===== src/rtl/nested_loop_seq.sv =====
// -----------------------------------------------------------------------------
// nested_loop_seq
//
// Nested-loop sequencer for a datapath. A host first holds `load` (LOAD phase,
// all write channels enabled), then issues `start` from ARMED. The run sweeps
// an outer index i = 0..i_max and, for each i, an inner index j = 0..j_max.
// Bounds and the write mask are captured on start, so the host may change them
// freely while the run is in progress.
//
// Per outer pass the sequencer spends one cycle in INIT (inner reset), j_max+1
// cycles in INNER (datapath body) and one cycle in OUTER (inner reset, outer
// step). A completed run ends with a single DONE cycle that pulses `done`.
//
// Ports
//   clk_in   in   clock
//   reset    in   synchronous active-high reset
//   load     in   host load request
//   start    in   run request (honoured in ARMED only)
//   abort    in   cancel a run (honoured in INIT/INNER/OUTER only)
//   i_max    in   last outer index, captured on start
//   j_max    in   last inner index, captured on start
//   wr_mask  in   write-channel enables for the run, captured on start
//   i        out  current outer index
//   j        out  current inner index
//   reset_j  out  inner-reset strobe (INIT and OUTER)
//   en       out  registered clock enable, high while in INIT or INNER
//   clk      out  gated datapath clock
//   wr       out  write enables
//   busy     out  run in progress
//   done     out  one-cycle run-complete pulse
// -----------------------------------------------------------------------------
module nested_loop_seq #(
    parameter int I_W  = 4,
    parameter int J_W  = 3,
    parameter int N_WR = 2
) (
    input  logic            clk_in,
    input  logic            reset,
    input  logic            load,
    input  logic            start,
    input  logic            abort,
    input  logic [I_W-1:0]  i_max,
    input  logic [J_W-1:0]  j_max,
    input  logic [N_WR-1:0] wr_mask,
    output logic [I_W-1:0]  i,
    output logic [J_W-1:0]  j,
    output logic            reset_j,
    output logic            en,
    output logic            clk,
    output logic [N_WR-1:0] wr,
    output logic            busy,
    output logic            done
);

    typedef enum logic [2:0] {
        S_IDLE  = 3'd0,
        S_LOAD  = 3'd1,
        S_ARMED = 3'd2,
        S_INIT  = 3'd3,
        S_INNER = 3'd4,
        S_OUTER = 3'd5,
        S_DONE  = 3'd6
    } state_t;

    state_t          state_q, state_d;
    logic [I_W-1:0]  i_q, i_d;
    logic [J_W-1:0]  j_q, j_d;
    logic [I_W-1:0]  i_max_q, i_max_d;
    logic [J_W-1:0]  j_max_q, j_max_d;
    logic [N_WR-1:0] wr_mask_q, wr_mask_d;
    logic            en_q;
    logic            en_latch_q;
    logic            in_run;

    assign in_run = (state_q == S_INIT) || (state_q == S_INNER) || (state_q == S_OUTER);

    // ------------------------------------------------------------------ state register
    always_ff @(posedge clk_in) begin
        if (reset) begin
            state_q   <= S_IDLE;
            i_q       <= '0;
            j_q       <= '0;
            i_max_q   <= '0;
            j_max_q   <= '0;
            wr_mask_q <= '0;
            en_q      <= 1'b0;
        end else begin
            state_q   <= state_d;
            i_q       <= i_d;
            j_q       <= j_d;
            i_max_q   <= i_max_d;
            j_max_q   <= j_max_d;
            wr_mask_q <= wr_mask_d;
            // en is decoded from the next state so it is already high during
            // the first INIT cycle and drops in the cycle after the last INNER.
            en_q      <= (state_d == S_INIT) || (state_d == S_INNER);
        end
    end

    // ------------------------------------------------------------------ next-state decode
    always_comb begin
        state_d = state_q;
        case (state_q)
            S_IDLE:  if (load) state_d = S_LOAD;
            S_LOAD:  if (!load) state_d = S_ARMED;
            S_ARMED: begin
                if (load)       state_d = S_LOAD;
                else if (start) state_d = S_INIT;
            end
            S_INIT:  state_d = S_INNER;
            S_INNER: if (j_q == j_max_q) state_d = S_OUTER;
            S_OUTER: state_d = (i_q == i_max_q) ? S_DONE : S_INIT;
            S_DONE:  state_d = S_IDLE;
            default: state_d = S_IDLE;
        endcase
        // Abort wins over every other transition, but only inside a run.
        if (abort && in_run) state_d = S_IDLE;
    end

    // ------------------------------------------------------------------ counters and capture
    always_comb begin
        i_d       = i_q;
        j_d       = j_q;
        i_max_d   = i_max_q;
        j_max_d   = j_max_q;
        wr_mask_d = wr_mask_q;
        case (state_q)
            S_ARMED: begin
                if (!load && start) begin
                    i_max_d   = i_max;
                    j_max_d   = j_max;
                    wr_mask_d = wr_mask;
                    i_d       = '0;
                end
            end
            S_INIT:  j_d = '0;
            // Bound compare precedes the increment, so neither counter wraps.
            S_INNER: if (j_q != j_max_q) j_d = j_q + J_W'(1);
            S_OUTER: if (i_q != i_max_q) i_d = i_q + I_W'(1);
            default: ;
        endcase
        if (abort && in_run) begin
            i_d = '0;
            j_d = '0;
        end
    end

    // ------------------------------------------------------------------ output decode
    always_comb begin
        wr      = '0;
        reset_j = 1'b0;
        busy    = 1'b0;
        done    = 1'b0;
        case (state_q)
            S_LOAD:  wr = '1;
            S_INIT: begin
                reset_j = 1'b1;
                wr      = wr_mask_q;
                busy    = 1'b1;
            end
            S_INNER: begin
                wr   = wr_mask_q;
                busy = 1'b1;
            end
            S_OUTER: begin
                reset_j = 1'b1;
                wr      = wr_mask_q;
                busy    = 1'b1;
            end
            S_DONE:  done = 1'b1;
            default: ;
        endcase
    end

    // ------------------------------------------------------------------ glitch-free gate
    // The enable is only allowed to change while clk_in is low, so the AND
    // below can never produce a shortened high pulse.
    always_latch begin
        if (!clk_in) en_latch_q <= en_q;
    end

    assign clk = clk_in & en_latch_q;
    assign en  = en_q;
    assign i   = i_q;
    assign j   = j_q;

endmodule


===== config.mk =====
export PLATFORM = ihp-sg13g2
export DESIGN_NAME = nested_loop_seq
export DESIGN_NICKNAME = d
export VERILOG_FILES = /design/src/rtl/nested_loop_seq.sv
export SDC_FILE = /design/constraint.sdc
export NUM_CORES = 1
export LEC_CHECK = 0
export BUFFER_PORTS_ARGS = -buffer_cell sg13g2_buf_2
export CAP_MARGIN = 25
export CORE_AREA = 24 24 87 90
export CTS_CLUSTER_SIZE = 6
export DETAILED_ROUTE_END_ITERATION = 10
export DIE_AREA = 0 0 111 114
export MAX_ROUTING_LAYER = Metal4
export PLACE_DENSITY = 0.82
export SYNTH_ARGS = -nofsm -noshare
export SYNTH_HDL_FRONTEND = slang
export SYNTH_SLANG_ARGS = --single-unit
export TNS_END_PERCENT = 50

===== constraint.sdc =====
create_clock -name clk_in -period 2 [get_ports clk_in]
set_input_delay 0.1 -clock clk_in [delete_from_list [all_inputs] [get_ports clk_in]]
set_output_delay 0.1 -clock clk_in [all_outputs]
set_load 0.02 [all_outputs]

==> results of run 1 <==
==> per-layer routing <==
metal   vias up  global-route usage  share of wire
Metal2      534               0.166           0.56
Metal3       46              0.0682           0.36
Metal1      599                   -              -
Metal4        0                   0          0.072
Metal5        -                   -              0
==> timing repair <==
action / CTS / global route
setup buffers: 0 / 0
hold endpoints to repair: 6 / 2
hold buffers: 7 / 2
setup endpoints to repair: 0 / 0
==> flip-flops by register name (all words and copies together), names as in the netlist <==
name        count
i               4
en              1
en_latch_q      1
j               3
state_q         3
i_max_q         4
wr_mask_q       2
j_max_q         3
==> cell usage after synthesis <==
library cell	n
or2_1	2
a21oi_1	20
buf_16	1
nor2b_1	2
xor2_1	2
nand2b_2	1
nand3_1	2
nor4_1	1
tiehi	1
nor2_1	9
o21ai_1	3
inv_1	4
buf_1	2
a22oi_1	1
a221oi_1	4
nand2b_1	4
nor4_2	1
dfrbpq_1	20
nand2_1	30
nand4_1	3
nand3b_1	2
and4_1	1
and2_1	6
xnor2_1	7
a21o_1	4
and3_1	1
or3_1	1
dllrq_1	1
buf_8	1
buf_2	3
==> layout make-up <==
class                      instances  area (sq um)  share of cell area
inverter                           4          21.8             0.00795
clock buffer                       9          81.6              0.0298
sequential                        21          1010               0.368
timing repair buffer              41           426               0.156
clock inverter                     3          16.3             0.00596
tie                               21           152              0.0556
multi-input combinational        107          1030               0.377
==> cell families after synthesis <==
group                  share of synthesized area
AO/OA/AOI/OAI                              0.151
XOR/XNOR                                  0.0599
buffers and inverters                     0.0607
flip-flops                                 0.449
latches                                   0.0133
other                                    0.00333
AND/OR/NAND/NOR                            0.263
==> critical path: cells and delay by family (launching register included) <==
kind	cells	cell delay (ps)
buffers and inverters	1	90
latches	1	230
AND/OR/NAND/NOR	1	80
==> path summary, 6_finish.rpt <==
path	endpoint	startpoint	depth (start not counted)
max	clk	en_latch_q$_DLATCH_N_	2
min	wr_mask_q[0]$_SDFFE_PP0P_	wr_mask[0]	3
max reg2reg	j_max_q[2]$_SDFFE_PP0P_	state_q[1]$_SDFF_PP0_	6
min reg2reg	en_latch_q$_DLATCH_N_	en$_SDFF_PP0_	0
==> per-stage QoR <==
| stage | instances | util | total power [uW] | hold WS (ps) |
|---|---|---|---|---|
| 4_1_cts | 204 | 0.712 | 815 | 6.17 |
| 5_1_grt | 206 | 0.720 | 844 | 7.07 |
| 3_5_place_dp | 186 | 0.658 | 625 | 239 |
| 6_report | 206 | 0.720 | 815 | 27.2 |
| 2_1_floorplan | 160 | - | 610 | 206 |
| 3_3_place_gp | 186 | 0.658 | 623 | 233 |
==> report_power, final <==
part / switching [uW] / internal, uW
logic: 28.9 / 26.8
clock network: 106 / 84.3
registers: 3.47 / 565
total: 138 / 676
==> results.yml, run 1 <==
setup_path:
  path_cells: "and2_1 -> buf_2"
  critPathKind: "latch to primary output"
  crit_slowest_cell: "dllrq_1"
  worstPathArrival_ps: 1670
  critPathMaxStageDelay_ps: 230
  crit_required_ps: 1900
  start_kind: "latch"
  end_kind: "primary output"
  crit_fanout: 1
  r2r_slack_ps: 450
floorplanning:
  dieHeight_um: 114
  rows: 16
  start_util: 0.573
  ioPinCount: 28
  die_w_um: 111
  die_area_sq_um: 12700
  core_area_sq_um: 3800
  taps: 0
pwr:
  cellPowerDensity_nw_per_um2: 297
  cellLeakagePower_uw: 0.0829
  ir_drop_mv: 2.61
global_route:
  antenna_found_initial: 0
  grt_pass1_wl_um: 7270
  grt_pass1_vias: 1117
  grt_max_degree: 9
  gr-usage-all-layers: 0.0770
  overflow: 0
route:
  drt_pass1_iterations: 4
  ant_nets: 0
  via_per_inst: 5.72
  drc: 0
  metal2Wirelength_um: 2650
  wl_um: 4700
  wl_metal3_um: 1710
  route.metal4.wl_um: 337
  drt_iter0_drc: 102
  wl_per_cell_um: 22.8
  via_count: 1179
place:
  gp_congestion: 0.608
  hpwl_um: 3450
  placed_cell_area_sq_um: 2500
  io_buffer_count: 27
  post-place-ws_ps: 520
sta:
  fin_worst_skew_ps: 4.48
  max-slew-margin-rel: 0.891
  finalMaxSlewViolations: 0
  drv_fanout: 0
  tightest_slew_ps: 273
  setup_ws_ps: 232
  hold_violations: 0
  rsz0062_at_grt: "false"
  setup_viol_count_final: 0
  fin_setup_tns_ps: 0
synth:
  yosysTopAreaCell: "dfrbpq_1"
  synthTopCellsByArea: "dfrbpq_1 45%, nand2_1 10%, a21oi_1 8.3%, xnor2_1 4.7%, nor2_1 3.0%"
  syn_avg_cell_area_sq_um: 15.6
  ys_ff_latch: 21
  postSynthCellCount: 140
  syn_area_sq_um: 2180
  ys_warn_count: 1
  synth_top_area_share: 0.449
  yosys.cell_types.count: 30
clock_tree:
  cts_tree: "done"
  clock_latency_ps: 270
  cts.repair.resized: 0
  path_clk_slew_ps: 70
finish:
  final_cell_mix: "35 x buf_2, 30 x nand2_1, 21 x tiehi"
  nets: 219
  antenna_cells: 0
  syn_to_final_growth_pct: 25.6
  drive_above_1_share: 0.180
  final_area_sq_um: 2740
  fillers: 169
  layout_commonest_cell: "buf_2"
outcome:
  outcome: "completed"
job:
  cap_viol_max_count: 0
hold_path:
  hold_class: "input port to flip-flop"
No activity file was read; power rests on OpenSTA's default activity.
==> inputs of run 2 (changes only) <==
--- a/config.mk
+++ b/config.mk
@@ -12,7 +12,7 @@
 export DETAILED_ROUTE_END_ITERATION = 10
 export DIE_AREA = 0 0 111 114
 export MAX_ROUTING_LAYER = Metal4
-export PLACE_DENSITY = 0.82
+export PLACE_DENSITY = 0.89
 export SYNTH_ARGS = -nofsm -noshare
 export SYNTH_HDL_FRONTEND = slang
 export SYNTH_SLANG_ARGS = --single-unit
==> results.yml, run 2 (synthesis gave the netlist of run 1 again) <==
floorplanning:
  die_w_um: 111
  taps: 0
  start_util: 0.573
  core_area_sq_um: 3800
  ioPinCount: 28
  rows: 16
  dieHeight_um: 114
  die_area_sq_um: 12700
setup_path:
  critPathTopFamily: "latches"
  critPathMaxStageDelay_ps: 230
  crit_fanout: 1
  worstPathArrival_ps: 1660
  r2r_cells: 6
  crit_required_ps: 1900
  critPathBufInv: 1
  end_kind: "primary output"
  critPathKind: "latch to primary output"
  crit_cells: 2
  path_cells: "and2_1 -> buf_2"
  crit_slowest_cell: "dllrq_1"
  start_kind: "latch"
route:
  ant_nets: 0
  via_per_inst: 5.88
  drc: 0
  highest_layer: "Metal4"
  drt_iter0_drc: 115
  metal2Wirelength_um: 2670
  drt_pass1_iterations: 4
  route.metal4.wl_um: 200
  via_count: 1200
  wl_per_cell_um: 22.8
  wl_um: 4640
  wl_metal3_um: 1770
outcome:
  outcome: "completed"
finish:
  final_cell_mix: "35 x buf_2, 30 x nand2_1, 21 x tiehi"
  antenna_cells: 0
  syn_to_final_growth_pct: 24.1
  layout_commonest_cell: "buf_2"
  nets: 217
  drive_above_1_share: 0.181
  post-route-util: 0.712
pwr:
  cellPowerDensity_nw_per_um2: 300
  cellLeakagePower_uw: 0.0797
  ir_drop_mv: 4.49
sta:
  fin_hold_ws_ps: 22.5
  drv_fanout: 0
  tightest_slew_ps: 273
  fin_worst_skew_ps: 5.64
  finalMaxSlewViolations: 0
  max-slew-margin-rel: 0.891
  rsz0062_at_grt: "false"
  fin_setup_tns_ps: 0
  setup_viol_count_final: 0
  hold_violations: 0
clock_tree:
  cts_setup_buffers: 0
  path_clk_slew_ps: 60
  cts_tree: "done"
  clock_latency_ps: 260
hold_path:
  hold_class: "input port to flip-flop"
  worstHoldPathCells: 3
global_route:
  antenna_found_initial: 0
  grt_pass1_wl_um: 6930
  grt_max_degree: 9
  grt_pass1_vias: 1064
  overflow: 0
  gr-usage-all-layers: 0.0735
place:
  io_buffer_count: 27
  hpwl_um: 3610
  gp_congestion: 0.617
job:
  cap_viol_max_count: 0
## run 2: changes by cell type in the layout (fill, tap and decap cells not counted)
cell	before	now
dlygate4sd3_1	9	7
## run 2: stage by stage
step / setup slack [ps] / instance area, sq um / total power [uW] / cells
6_report: 245 / 2710 / 812 / 204
5_1_grt: 182 / 2710 / 844 / 204
4_1_cts: 234 / 2630 / 807 / 199
3_5_place_dp: 523 / 2500 / 626 / 186
3_3_place_gp: 525 / 2500 / 623 / 186
2_1_floorplan: 562 / 2330 / 610 / 160
## run 2: final cells by class
type | count | area [sq um]
Clock buffer | 9 | 81.6
Sequential cell | 21 | 1010
Tie cell | 21 | 152
Timing Repair Buffer | 39 | 394
Fill cell | 193 | 1100
Clock inverter | 3 | 16.3
Inverter | 4 | 21.8
Multi-Input combinational cell | 107 | 1030
## run 2: where the power goes
| group | internal [uW] | total, uW | switching [uW] |
|---|---|---|---|
| Sequential | 565 | 568 | 3.21 |
| Combinational | 25.6 | 55.5 | 29.9 |
| Clock | 84.3 | 188 | 103 |
| Total | 675 | 812 | 136 |
## run 2: worst register-to-register path, stage by stage (launching register included)
cell      delay (ps)
dfrbpq_1         240
buf_1            140
nand2b_2         180
nor4_2           240
a22oi_1          180
a221oi_1         180
nand2b_1          90
## run 2: timing repair
action | CTS | global route
hold buffers | 2 | 5
hold endpoints to repair | 2 | 5
resized for setup | 0 | 0
## run 2: path summary, 6_finish.rpt
path	to	start	slack [ps]
worst max register to register	en$_SDFF_PP0_	state_q[1]$_SDFF_PP0_	640
worst min-delay path	i_max_q[2]$_SDFFE_PP0P_	i_max[2]	20
worst max-delay path	clk	en_latch_q$_DLATCH_N_	240
worst min register to register	en_latch_q$_DLATCH_N_	en$_SDFF_PP0_	250
## run 2: metal layers
layer | up-vias | GRT usage
Metal1 | 595 | -
Metal2 | 537 | 0.150
Metal3 | 68 | 0.0716
Metal4 | 0 | 0
Metal5 | - | -
==> inputs of run 3 (changes only) <==
--- a/config.mk
+++ b/config.mk
@@ -7,12 +7,12 @@
 export LEC_CHECK = 0
 export BUFFER_PORTS_ARGS = -buffer_cell sg13g2_buf_2
 export CAP_MARGIN = 25
-export CORE_AREA = 24 24 87 90
+export CORE_MARGIN = 24
+export CORE_UTILIZATION = 54
 export CTS_CLUSTER_SIZE = 6
 export DETAILED_ROUTE_END_ITERATION = 10
-export DIE_AREA = 0 0 111 114
 export MAX_ROUTING_LAYER = Metal4
-export PLACE_DENSITY = 0.89
+export PLACE_DENSITY = 0.87
 export SYNTH_ARGS = -nofsm -noshare
 export SYNTH_HDL_FRONTEND = slang
 export SYNTH_SLANG_ARGS = --single-unit
==> constraint.sdc (replaced) <==
create_clock -name clk_in -period 1.64 [get_ports clk_in]
set_input_delay 0.082 -clock clk_in [delete_from_list [all_inputs] [get_ports clk_in]]
set_output_delay 0.082 -clock clk_in [all_outputs]
set_load 0.02 [all_outputs]
==> results.yml, run 3 (synthesis gave the netlist of run 1 again) <==
sta:
  drv_fanout: 0
  setup_viol_count_final: 0
  rsz0062_at_grt: "false"
  hold_violations: 0
  max-slew-margin-rel: 0.903
  finalMaxSlewViolations: 0
  fin_worst_skew_ps: 6.16
  tightest_slew_ps: 244
  setup_ws_ps: 81.0
  fin_setup_tns_ps: 0
global_route:
  grt_max_degree: 9
  antenna_found_initial: 0
  grt_pass1_wl_um: 6640
  gr-usage-all-layers: 0.0698
  overflow: 0
  grt_pass1_vias: 1134
setup_path:
  crit_path_end: "clk"
  worstPathArrival_ps: 1480
  r2r_cells: 7
  startpoint: "en_latch_q$_DLATCH_N_"
  end_kind: "primary output"
  start_kind: "latch"
  r2r_slack_ps: 130
  crit_required_ps: 1560
  reg2reg_from: "state_q[2]$_SDFF_PP0_"
  reg2reg_to: "j_max_q[1]$_SDFFE_PP0P_"
  crit_fanout: 1
  critPathKind: "latch to primary output"
finish:
  syn_to_final_growth_pct: 26.4
  fillers: 181
  layout_commonest_cell: "buf_2"
  final_cell_mix: "35 x buf_2, 30 x nand2_1, 21 x tiehi"
  nets: 220
  drive_above_1_share: 0.179
  antenna_cells: 0
floorplanning:
  die_area_sq_um: 12400
  taps: 0
  rows: 16
  core_area_sq_um: 3830
  die_w_um: 112
  dieHeight_um: 112
  ioPinCount: 28
  start_util: 0.569
place:
  io_buffer_count: 27
  gp_congestion: 0.632
  post-place-ws_ps: 361
  hpwl_um: 3290
clock_tree:
  cts_tree: "done"
  path_clk_slew_ps: 60
  cts_setup_buffers: 0
  clock_latency_ps: 260
outcome:
  outcome: "completed"
route:
  ant_nets: 0
  drt_pass1_iterations: 4
  via_count: 1111
  wl_per_cell_um: 20.2
  drc: 0
  wl_um: 4190
  via_per_inst: 5.37
  drt_iter0_drc: 57
pwr:
  cellLeakagePower_uw: 0.0809
  cellPowerDensity_nw_per_um2: 358
  ir_drop_mv: 1.42
hold_path:
  hold_class: "input port to flip-flop"
job:
  cap_viol_max_count: 0
==> run 3: worst min path at each step <==
stage / start / end / slack [ps] / depth (start not counted)
after detailed placement: reset / j_max_q[1]$_SDFFE_PP0P_ / 230 / 2
final: abort / state_q[2]$_SDFF_PP0_ / 30 / 3
after global routing: abort / state_q[2]$_SDFF_PP0_ / 20 / 3
after floorplan: i_max[0] / i_max_q[0]$_SDFFE_PP0P_ / 190 / 2
after CTS: abort / state_q[2]$_SDFF_PP0_ / 20 / 3
after global placement: reset / j_max_q[1]$_SDFFE_PP0P_ / 230 / 2
==> run 3: stage by stage <==
stage / hold WS, ps / utilization / cells / instance area, sq um / total power [uW]
5_1_grt: 17.1 / 0.719 / 207 / 2760 / 1020
3_5_place_dp: 229 / 0.653 / 186 / 2500 / 761
2_1_floorplan: 188 / - / 160 / 2330 / 744
3_3_place_gp: 226 / 0.653 / 186 / 2500 / 759
4_1_cts: 24.5 / 0.719 / 207 / 2760 / 995
6_report: 34.7 / 0.719 / 207 / 2760 / 986
==> run 3: layout make-up <==
| cell class | instances | area [sq um] | share of cell area |
|---|---|---|---|
| clock buffer | 9 | 81.6 | 0.0296 |
| clock inverter | 3 | 16.3 | 0.00592 |
| inverter | 4 | 21.8 | 0.00790 |
| multi-input combinational | 107 | 1030 | 0.375 |
| sequential | 21 | 1010 | 0.366 |
| tie | 21 | 152 | 0.0553 |
| timing repair buffer | 42 | 443 | 0.161 |
==> run 3: routing by layer <==
| metal | share of wire | GRT usage | vias to the layer above | wire length (um) |
|---|---|---|---|---|
| Metal5 | 0 | - | - | 0 |
| Metal4 | 0.027 | 0.00115 | 0 | 112 |
| Metal3 | 0.39 | 0.0684 | 28 | 1650 |
| Metal2 | 0.58 | 0.140 | 483 | 2430 |
| Metal1 | - | - | 600 | - |
==> run 3: critical path, stage by stage (launching register included) <==
cell and delay [ps]:
dllrq_1 230, and2_1 80, buf_2 90
==> run 3: timing repair <==
item / in CTS / in global routing
hold endpoints to repair: 9 / 0
hold buffers: 10 / 0
gates resized for setup: 0 / 0
==> run 3: report_power, final <==
group,total [uW],switching [uW],internal (uW)
Combinational,68.3,34.3,34.0
Sequential,694,3.89,690
Clock,224,122,103
Total,986,160,826
